## src/rtl/if_id_buffer.sv

```systemverilog
// Two-entry fetch/decode skid buffer: holds fetched {instr, pc_inc2} pairs in order,
// absorbs decode stalls, discards everything on flush, and blocks fetch after a HALT.
module if_id_buffer (
  input  logic        clk,
  input  logic        rst,
  input  logic [15:0] instr_in,
  input  logic [15:0] pc_inc2_in,
  input  logic        in_valid,
  output logic        in_ready,
  input  logic        flush,
  output logic [15:0] instr_out,
  output logic [15:0] pc_inc2_out,
  output logic        out_valid,
  input  logic        out_ready,
  output logic        halt_seen,
  output logic [1:0]  occupancy
);

  localparam logic [15:0] NOP = 16'h0800;

  logic [15:0] instr_q [2];
  logic [15:0] pc_q    [2];
  logic        wr_ptr;
  logic        rd_ptr;
  logic [1:0]  count;
  logic        halt_q;
  logic        push;
  logic        pop;
  logic        is_halt;

  // in_ready depends only on registered state, so fetch never sees a path from out_ready.
  assign in_ready  = (count != 2'd2) && !halt_q;
  assign out_valid = (count != 2'd0);
  assign push      = in_valid && in_ready && !flush;
  assign pop       = out_valid && out_ready && !flush;
  assign is_halt   = (instr_in[15:11] == 5'b00000);

  always_ff @(posedge clk or negedge rst) begin
    if (!rst) begin
      instr_q[0] <= '0;
      instr_q[1] <= '0;
      pc_q[0]    <= '0;
      pc_q[1]    <= '0;
      wr_ptr     <= 1'b0;
      rd_ptr     <= 1'b0;
      count      <= 2'd0;
      halt_q     <= 1'b0;
    end else if (flush) begin
      wr_ptr <= 1'b0;
      rd_ptr <= 1'b0;
      count  <= 2'd0;
      halt_q <= 1'b0;
    end else begin
      if (push) begin
        instr_q[wr_ptr] <= instr_in;
        pc_q[wr_ptr]    <= pc_inc2_in;
        wr_ptr          <= ~wr_ptr;
        if (is_halt) halt_q <= 1'b1;
      end
      if (pop) rd_ptr <= ~rd_ptr;
      case ({push, pop})
        2'b10:   count <= count + 2'd1;
        2'b01:   count <= count - 2'd1;
        default: count <= count;
      endcase
    end
  end

  always_comb begin
    instr_out   = NOP;
    pc_inc2_out = 16'h0000;
    if (out_valid) begin
      instr_out   = instr_q[rd_ptr];
      pc_inc2_out = pc_q[rd_ptr];
    end
  end

  assign halt_seen = halt_q;
  assign occupancy = count;

endmodule

```

## config.mk

```make
export PLATFORM = ihp-sg13g2
export DESIGN_NAME = if_id_buffer
export DESIGN_NICKNAME = d
export VERILOG_FILES = /design/src/rtl/if_id_buffer.sv
export SDC_FILE = /design/constraint.sdc
export NUM_CORES = 1
export LEC_CHECK = 0
export ABC_AREA = 0
export BUFFER_PORTS_ARGS = -buffer_cell sg13g2_buf_2
export CORE_ASPECT_RATIO = 0.9
export CORE_MARGIN = 20
export CORE_UTILIZATION = 30
export CTS_BUF_LIST = sg13g2_buf_4 sg13g2_buf_8
export DETAILED_ROUTE_END_ITERATION = 16
export HOLD_SLACK_MARGIN = 0.05
export SLEW_MARGIN = 20
export SYNTH_ARGS = -nofsm -noshare
export SYNTH_HDL_FRONTEND = slang
export SYNTH_SLANG_ARGS = --single-unit
```

## constraint.sdc

```tcl
create_clock -name clk -period 1.2 [get_ports clk]
set_input_delay 0.12 -clock clk [delete_from_list [all_inputs] [get_ports clk]]
set_output_delay 0.12 -clock clk [all_outputs]
set_load 0.005 [all_outputs]
```

**Yosys cells after proc, flatten, opt, wreduce, memory -nomap -nowiden**

Index checks and enable logic that the tools add are counted.

- Memory bits (read-only): 0
- Memories kept: 0
- Bits of input ports: 37
- Latch bits: 0
- Memory bits (writable): 0
- Output and inout bits: 37
- Register bits: 69
- Logic and storage cells: 58

- Div/mod/pow operators: 0
- Shift operators: 0
- Multiplexer cells: 21
- Eq/ne operators: 3
- Add/subtract/negate cells: 2
- $lt $le $gt $ge: 3
- Reduce and logical (&&, ||, !) cells: 16
- Bitwise operators: 5
- Multipliers: 0

Operator list:

| operator | count |
|---|---|
| $mux 16 | 9 |
| $bwmux 32 | 2 |
| $demux 16 s1 | 1 |
| $reduce_bool 2->1 | 4 |
| $mux 1 | 7 |
| $logic_and 1x1->1 | 6 |
| $logic_not 5->1 | 1 |
| $ge 2x2->1 const B | 2 |
| $not 1->2 | 2 |
| $pmux 2 s2 | 1 |
| $reduce_and 2->1 | 2 |
| $not 1->1 | 3 |
| $reduce_bool 3->1 | 1 |
| $add 2x1->2 const B | 1 |
| $eq 2x1->1 const B | 1 |
| $eq 2x2->1 const B | 1 |
| $logic_not 1->1 | 2 |
| $lt 2x1->1 const B | 1 |
| $mux 2 | 1 |
| $ne 2x2->1 const B | 1 |
| $sub 2x1->2 const B | 1 |

**Logic depth before layout (Yosys ltp)**

Gate-level depths: netlist of the first run.

- Word-level depth: 7
- Mapped depth: 4

**Least setup slack after synthesis of the first run**

Ideal clock, no wire load.

- Path type: reg-to-reg
- Start: register count[1], in the netlist occupancy[1]
- End: register instr_q[16] (netlist name)
- Clock period less this slack: 1082 ps
- Library setup time: 122 ps
- Path slack: 118 ps
- Arrival time: 960 ps
- Buffers on the path: 1
- Stages on the path, launching flop included: 5
- Cell sequence: dfrbpq_1 nor2b_2 nor4_2 buf_8 mux2_1

- Word-level cells in the longest chain between the ends: 5

Ends and longest elaborated chain:

| item | RTL line | text |
|---|---|---|
| from (decl) | 25 | `logic [1:0] count;` |
| from (signal assigned) | 62 | `2'b10: count <= count + 2'd1;` |
| from (signal assigned) | 63 | `2'b01: count <= count - 2'd1;` |
| from (signal assigned) | 64 | `default: count <= count;` |
| $ne 2x2->1 | 32 | `assign in_ready = (count != 2'd2) && !halt_q;` |
| $logic_and 1x1->1 | 32 |  |
| $logic_and 1x1->1 (2 in a row) | 34 | `assign push = in_valid && in_ready && !flush;` |
| $reduce_and 2->1 (no source line) | n/a |  |
| to (signal, indexed assignment) | 55 | `instr_q[wr_ptr] <= instr_in;` |
| to (decl) | 21 | `logic [15:0] instr_q [2];` |

Every way passes these cells.
A chain may end at the register's enable or synchronous reset.

**Worst setup path in the final report of the first run**

- Start: register count[0], in the netlist occupancy[0]
- End: output pc_inc2_out[8]

- Word-level cells in the longest chain between the ends: 2

Ends and longest elaborated chain:

| item | RTL line | text |
|---|---|---|
| $reduce_bool 2->1 | 33 | `assign out_valid = (count != 2'd0);` |
| $mux 16 | 72 | `if (out_valid) begin` |
| to (decl) | 12 | `output logic [15:0] pc_inc2_out,` |

Every way passes these cells.

==> results_tabular.tex, run 1 <==
\begin{tabular}{lr}
\hline
Metric & Value \\
\hline
\multicolumn{2}{l}{\textbf{Run status}} \\
Outcome & finished with violations \\
Violations in the final reports & fanout limit \\
\multicolumn{2}{l}{\textbf{Route}} \\
Detailed-route via count & 2353 \\
DRC violation total after the first TritonRoute iteration & 50 \\
Detailed-route vias per instance & slightly below 6 \\
Number of design rule violations left after detail routing & 0 \\
Detailed Routing Iterations Pass 1 & 4 \\
Detailed-route wire length per cell & 28.4 um \\
Post-route antenna net violation count & 0 \\
Overall routed net length & about 12 mm \\
\multicolumn{2}{l}{\textbf{Yosys}} \\
Cell with the most instances after synthesis & dfrbpq\_1 \\
Top post-synthesis cells by count & dfrbpq\_1, mux2\_1, a21oi\_1 \\
Number of standard cells after synthesis & 277 \\
Mean cell area of the mapped netlist & between 20 and 25 sq um \\
Cell taking the most area after synthesis & dfrbpq\_1 \\
Share of the synthesized area in the top cell type & a little under three fifths \\
Count of cell types in the netlist & 20 \\
Net Count, Synth & 314 \\
Cell area after technology mapping & roughly 6000 sq um \\
Count of yosys warnings during synthesis & 1 \\
Flip-flop and latch count after synthesis & 69 \\
Largest cells by area after synthesis & dfrbpq\_1, mux2\_1, a21oi\_1 \\
Main synth FF type & dfrbpq\_1 \\
Sequential-to-total area share from yosys stat & between 50\% and 60\% \\
\multicolumn{2}{l}{\textbf{Timing}} \\
Sum of negative setup slack & 0 ps \\
Worst slew margin relative to its limit & 90.6\% \\
Final-report hold violation count & 0 \\
Setup repair after global routing missed its margin & false \\
Clock Skews & 6.17 ps \\
Setup violation total in the final timing report & 0 \\
Final worst hold slack & 93.2 ps \\
Final worst-path cycle share & about nine tenths \\
Maximum operating frequency & 914 MHz \\
Transition time at the pin with the least slew margin & 236 ps \\
Least setup slack across all paths after layout & 106 ps \\
Min Clock Period, post-route & roughly 1100 ps \\
Pins over their fanout limit & 1 \\
Number of max-slew violations in the final report & 0 \\
\multicolumn{2}{l}{\textbf{Worst setup path}} \\
Most frequent CP cell & buf\_2 \\
Worst reg2reg setup slack & 120 ps \\
Class of the most critical setup path & reg2out \\
Type of element launching the critical path & flop \\
Critical Path Sink Type & output port \\
CP Data Arrival Time & 970 ps \\
Slowest cell on the critical path & dfrbpq\_1 \\
Maximum fanout along the worst path & 8 \\
Endpoint required time on the critical path & 1080 ps \\
Cell-by-cell trace of the critical path & nor2\_2, buf\_2, buf\_2, a21oi\_1, buf\_2 \\
Largest incremental delay on the critical path & 220 ps \\
\multicolumn{2}{l}{\textbf{Final layout}} \\
Ratio of cells with drive above 1 in the final layout & 30.5\% \\
Area growth, synth to finish & 24.3\% \\
Nets@finish & 434 \\
Fillers & 1184 \\
Number of inserted diodes & 0 \\
\multicolumn{2}{l}{\textbf{Die}} \\
Initial Util & 31.1\% \\
Site Rows & 34 \\
Number of well-tap cells placed & 0 \\
Top-Level Pins & 74 \\
Core Box Area & 18900 sq um \\
Chip height & 173 um \\
Die Outline Area & 32500 sq um \\
Horizontal extent of the die & 188 um \\
\multicolumn{2}{l}{\textbf{Clock network}} \\
Clock tree from TritonCTS & built \\
\# clock sinks & a little under 70 \\
Worst skew pair latency & 230 ps \\
Number of buffers created by CTS & 17 \\
H-tree depth & 4 \\
Clk pin slew, worst setup/hold paths & $\sim$30 ps \\
Max clock buf depth & 2 \\
Clock Root Buffer & buf\_8 \\
\multicolumn{2}{l}{\textbf{Worst hold path}} \\
Hold WC Path Type & in2reg \\
\multicolumn{2}{l}{\textbf{Power and ir drop}} \\
Max IR drop VDD & roughly 18000 uV \\
Leakage power total & 0.772 uW \\
Areal power density over the cells & 889 nW/um\^{}2 \\
\multicolumn{2}{l}{\textbf{Global routing}} \\
Total global-route track usage & 4.92\% \\
Total congestion overflow after global routing & 0 \\
Vias in the first global route & 2659 \\
Maximum number of pins on one net before global-route repair & 17 \\
Wire length of the first global-routing pass & 18.0 mm \\
Initial antenna violation count & 0 \\
\multicolumn{2}{l}{\textbf{Flow run}} \\
Count of max-cap constraint violations & 0 \\
\multicolumn{2}{l}{\textbf{Place}} \\
Routability congestion estimate from global placement & 0.527 \\
Half-perimeter wire length of the detailed placement result & 8.85 mm \\
Port-buffer cells & 73 \\
Place WS & 138 ps \\
\hline
\end{tabular}
cell families after synthesis:
group,synth area share (%)
flip-flops,57.4
AND/OR/NAND/NOR,12.3
multiplexers,19.7
buffers and inverters,4.00
AO/OA/AOI/OAI,6.56
cells in the final DEF (no fill, tap or decap), drive strengths merged:
master	count
inv	15
buf	133
nand3	1
or3	1
nor2	2
dlygate4sd3	1
o21ai	4
nor2b	5
a21o	1
dfrbpq	69
nor4	3
nand2b	34
nand3b	3
mux2	64
a21oi	36
or2	1
nand2	32
a22oi	1
area by class of cell:
class / count / area [sq um] / share of cell area [%]
clock buffer: 17 / 401 / 5.48
clock inverter: 11 / 59.9 / 0.818
inverter: 4 / 21.8 / 0.297
multi-input combinational: 188 / 2280 / 31.1
sequential: 69 / 3380 / 46.2
timing repair buffer: 117 / 1180 / 16.1
through the flow:
stage / total power, uW / area, sq um / utilization (%) / std cells
after floorplan: 4480 / 5890 / - / 277
after global placement: 4790 / 6780 / 35.8 / 374
after detailed placement: 4830 / 6780 / 35.8 / 374
after CTS: 6550 / 7250 / 38.3 / 402
after global routing: 6780 / 7320 / 38.7 / 406
final: 6510 / 7320 / 38.7 / 406
report_power, final:
part           internal [uW]  total [uW]  switching, uW
combinational            507         810            303
clock                   1060        1700            644
sequential              3810        4000            186
state kept, by name, indices dropped and copies added, names as in the netlist:
| name | count |
|---|---|
| halt_seen | 1 |
| rd_ptr | 1 |
| instr_q | 32 |
| occupancy | 2 |
| wr_ptr | 1 |
| pc_q | 32 |
worst max-delay path: cells and delay by family, from the launching register on:
family	cells	cell delay, ps
compound gates	1	50
buf+inv	3	330
flops	1	220
simple gates	1	140
routing by layer:
metal | GRT usage (%) | vias to the layer above | wire length [um] | part of all wire, %
Metal5 | 0 | - | 0 | 0
Metal2 | 12.1 | 1081 | 6210 | 54
Metal3 | 8.02 | 9 | 5240 | 46
Metal4 | 0 | 0 | 63 | 0.55
Metal1 | - | 1263 | - | -
repair_timing:
action | 4_1_cts | 5_1_grt
endpoints found under the setup margin | 21 | 22
cloned | 0 | 0
setup buffers | 0 | 3
hold buffers | 0 | 1
pin swaps | 0 | 1
resized for setup | 4 | 7
hold endpoints to repair | 0 | 4
final timing paths:
path | start | to | cells past startpoint
min in group asynchronous | rst | pc_q[18] | 1
worst min register to register | instr_q[14] | instr_q[14] | 1
worst max-delay path | occupancy[0] | pc_inc2_out[8] | 5
worst max register to register | occupancy[1] | pc_q[4] | 5
worst min-delay path | pc_inc2_in[3] | pc_q[19] | 2
max in group asynchronous | rst | instr_q[1] | 3
Power figures use the tool's default switching activity.
==> inputs of run 2 (changes only) <==
RECOVER_POWER = 50   (was not set)
==> results_tabular.tex, run 2 (synthesis results as in run 1) <==
\begin{tabular}{lr}
\hline
Metric & Value \\
\hline
\multicolumn{2}{l}{\textbf{Worst setup path}} \\
Category of cells accounting for the largest share of critical-path delay & buffers and inverters \\
Most frequent CP cell & buf\_2 \\
Slowest cell on the critical path & dfrbpq\_1 \\
Largest incremental delay on the critical path & 220 ps (about the same) \\
Cell-by-cell trace of the critical path & nor2\_2, buf\_2, buf\_2, a21oi\_1, buf\_2 \\
Class of the most critical setup path & reg2out \\
Endpoint required time on the critical path & 1080 ps (about the same) \\
Number of buffer and inverter stages on the critical path & 3 (unchanged) \\
CP Data Arrival Time & 970 ps (about the same) \\
Critical Path Sink Type & output port \\
Maximum fanout along the worst path & 8 (unchanged) \\
Type of element launching the critical path & flop \\
\multicolumn{2}{l}{\textbf{Die}} \\
Initial Util & 31.1\% (unchanged) \\
Number of well-tap cells placed & 0 (unchanged) \\
Top-Level Pins & 74 (unchanged) \\
Site Rows & 34 (unchanged) \\
Horizontal extent of the die & 188 um (unchanged) \\
Die Outline Area & 32500 sq um (unchanged) \\
Core Box Area & 18900 sq um (unchanged) \\
Chip height & 173 um (unchanged) \\
\multicolumn{2}{l}{\textbf{Worst hold path}} \\
Hold WC Path Type & in2reg \\
\multicolumn{2}{l}{\textbf{Clock network}} \\
Clk pin slew, worst setup/hold paths & 30 ps (about the same) \\
Max clock buf depth & 2 (unchanged) \\
\# clock sinks & 69 (unchanged) \\
Number of buffers created by CTS & 17 (unchanged) \\
Worst skew pair latency & 230 ps (about the same) \\
Clock tree from TritonCTS & built \\
H-tree depth & 4 (unchanged) \\
Clock Root Buffer & buf\_8 \\
\multicolumn{2}{l}{\textbf{Timing}} \\
Sum of negative setup slack & 0 ps (unchanged) \\
Final worst-path cycle share & 91.1\% (about the same) \\
Transition time at the pin with the least slew margin & 237 ps (+0.992 ps) \\
Setup repair after global routing missed its margin & false \\
Final-report hold violation count & 0 (unchanged) \\
Final worst hold slack & 93.3 ps (+0.0721 ps) \\
Maximum operating frequency & 915 MHz (about the same) \\
Number of max-slew violations in the final report & 0 (unchanged) \\
Setup violation total in the final timing report & 0 (unchanged) \\
Clock Skews & 5.96 ps (-0.208 ps) \\
Pins over their fanout limit & 1 (unchanged) \\
Min Clock Period, post-route & 1090 ps (-0.858 ps) \\
Worst slew margin relative to its limit & 90.5\% (about the same) \\
\multicolumn{2}{l}{\textbf{Route}} \\
Overall routed net length & 11.5 mm (-0.14\%) \\
Detailed Routing Iterations Pass 1 & 4 (unchanged) \\
Detailed-route vias per instance & 5.78 (-0.30\%) \\
Detailed-route wire length per cell & 28.3 um (-0.14\%) \\
Post-route antenna net violation count & 0 (unchanged) \\
DRC violation total after the first TritonRoute iteration & 50 (unchanged) \\
Number of design rule violations left after detail routing & 0 (unchanged) \\
Detailed-route via count & 2346 (-0.30\%) \\
\multicolumn{2}{l}{\textbf{Place}} \\
Half-perimeter wire length of the detailed placement result & 8.85 mm (unchanged) \\
Port-buffer cells & 73 (unchanged) \\
Routability congestion estimate from global placement & 0.527 (unchanged) \\
\multicolumn{2}{l}{\textbf{Power and ir drop}} \\
Leakage power total & 0.772 uW (about the same) \\
Areal power density over the cells & 891 nW/um\^{}2 (+0.27\%) \\
Max IR drop VDD & 17700 uV (-0.20\%) \\
\multicolumn{2}{l}{\textbf{Global routing}} \\
Total congestion overflow after global routing & 0 (unchanged) \\
Vias in the first global route & 2659 (unchanged) \\
Metal4 Track Usage GR & 0\% (unchanged) \\
Maximum number of pins on one net before global-route repair & 17 (unchanged) \\
Metal2 global-route usage & 12.1\% (unchanged) \\
Wire length of the first global-routing pass & 18.0 mm (unchanged) \\
Total global-route track usage & 4.92\% (unchanged) \\
Initial antenna violation count & 0 (unchanged) \\
GR peak layer & Metal2 \\
Metal3 track utilization from global routing & 8.02\% (unchanged) \\
\multicolumn{2}{l}{\textbf{Final layout}} \\
Area growth, synth to finish & 23.8\% \\
Ratio of cells with drive above 1 in the final layout & 27.6\% (-3.0 points) \\
Nets@finish & 434 (unchanged) \\
Most frequent cells in the layout & buf\_2, dfrbpq\_1, mux2\_1 \\
Most common cell after layout, fill and taps aside & buf\_2 \\
Number of inserted diodes & 0 (unchanged) \\
\multicolumn{2}{l}{\textbf{Run status}} \\
Outcome & finished with violations \\
Violations in the final reports & fanout limit \\
\multicolumn{2}{l}{\textbf{Flow run}} \\
Count of max-cap constraint violations & 0 (unchanged) \\
\hline
\end{tabular}
## run 2: cell types whose count changed in the layout (fill, tap and decap cells not counted)
cell	previous run	this run
buf_4	6	5
buf_1	14	26
buf_2	89	78
## run 2: path summary, 6_finish.rpt
kind / from / end / slack [ps] / cells after the start
max reg2reg: occupancy[1] / pc_q[4] / 130 / 5
max: occupancy[0] / pc_inc2_out[8] / 110 / 5
min in group asynchronous: rst / pc_q[18] / 230 / 1
min reg2reg: instr_q[14] / instr_q[14] / 310 / 1
max in group asynchronous: rst / instr_q[22] / 440 / 3
min: pc_inc2_in[3] / pc_q[19] / 90 / 2
## run 2: worst register-to-register path, stage delays in order, from the launching register on
cell	delay, ps
dfrbpq_1	210
nor2b_2	140
nor4_2	160
buf_2	170
buf_8	110
mux2_1	160
## run 2: power breakdown
part | switching (uW) | total (uW) | internal, uW
Clock | 644 | 1700 | 1060
Combinational | 303 | 805 | 502
Sequential | 186 | 4000 | 3810
Total | 1130 | 6500 | 5370
## run 2: cell type report
type                    count  area (sq um)
clock buffers              17           401
flip-flops and latches     69          3380
clock inverters            11          59.9
fillers                  1190         11600
inverters                   4          21.8
repair buffers            117          1150
multi-input cells         188          2280
## run 2: metrics by stage
step           total power (uW)  area [sq um]  util [%]  setup slack (ps)  instances
2_1_floorplan              4480          5890         -               118        277
3_3_place_gp               4790          6780      35.8               160        374
3_5_place_dp               4830          6780      35.8               138        374
4_1_cts                    6550          7250      38.3              8.62        402
5_1_grt                    6780          7290      38.5              4.07        406
6_report                   6500          7290      38.5               107        406
## run 2: layer usage
metal   part of all wire, %  routed length (um)
Metal5                    0                   0
Metal4                 0.55                  63
Metal3                   45                5220
Metal2                   54                6210
## run 2: timing repair
item                                    CTS  global route
hold buffers                              0             1
endpoints found under the hold margin     0             4
setup buffers                             0             3
endpoints found under the setup margin   21            22
pin swaps                                 0             1
resized for setup                         4             7
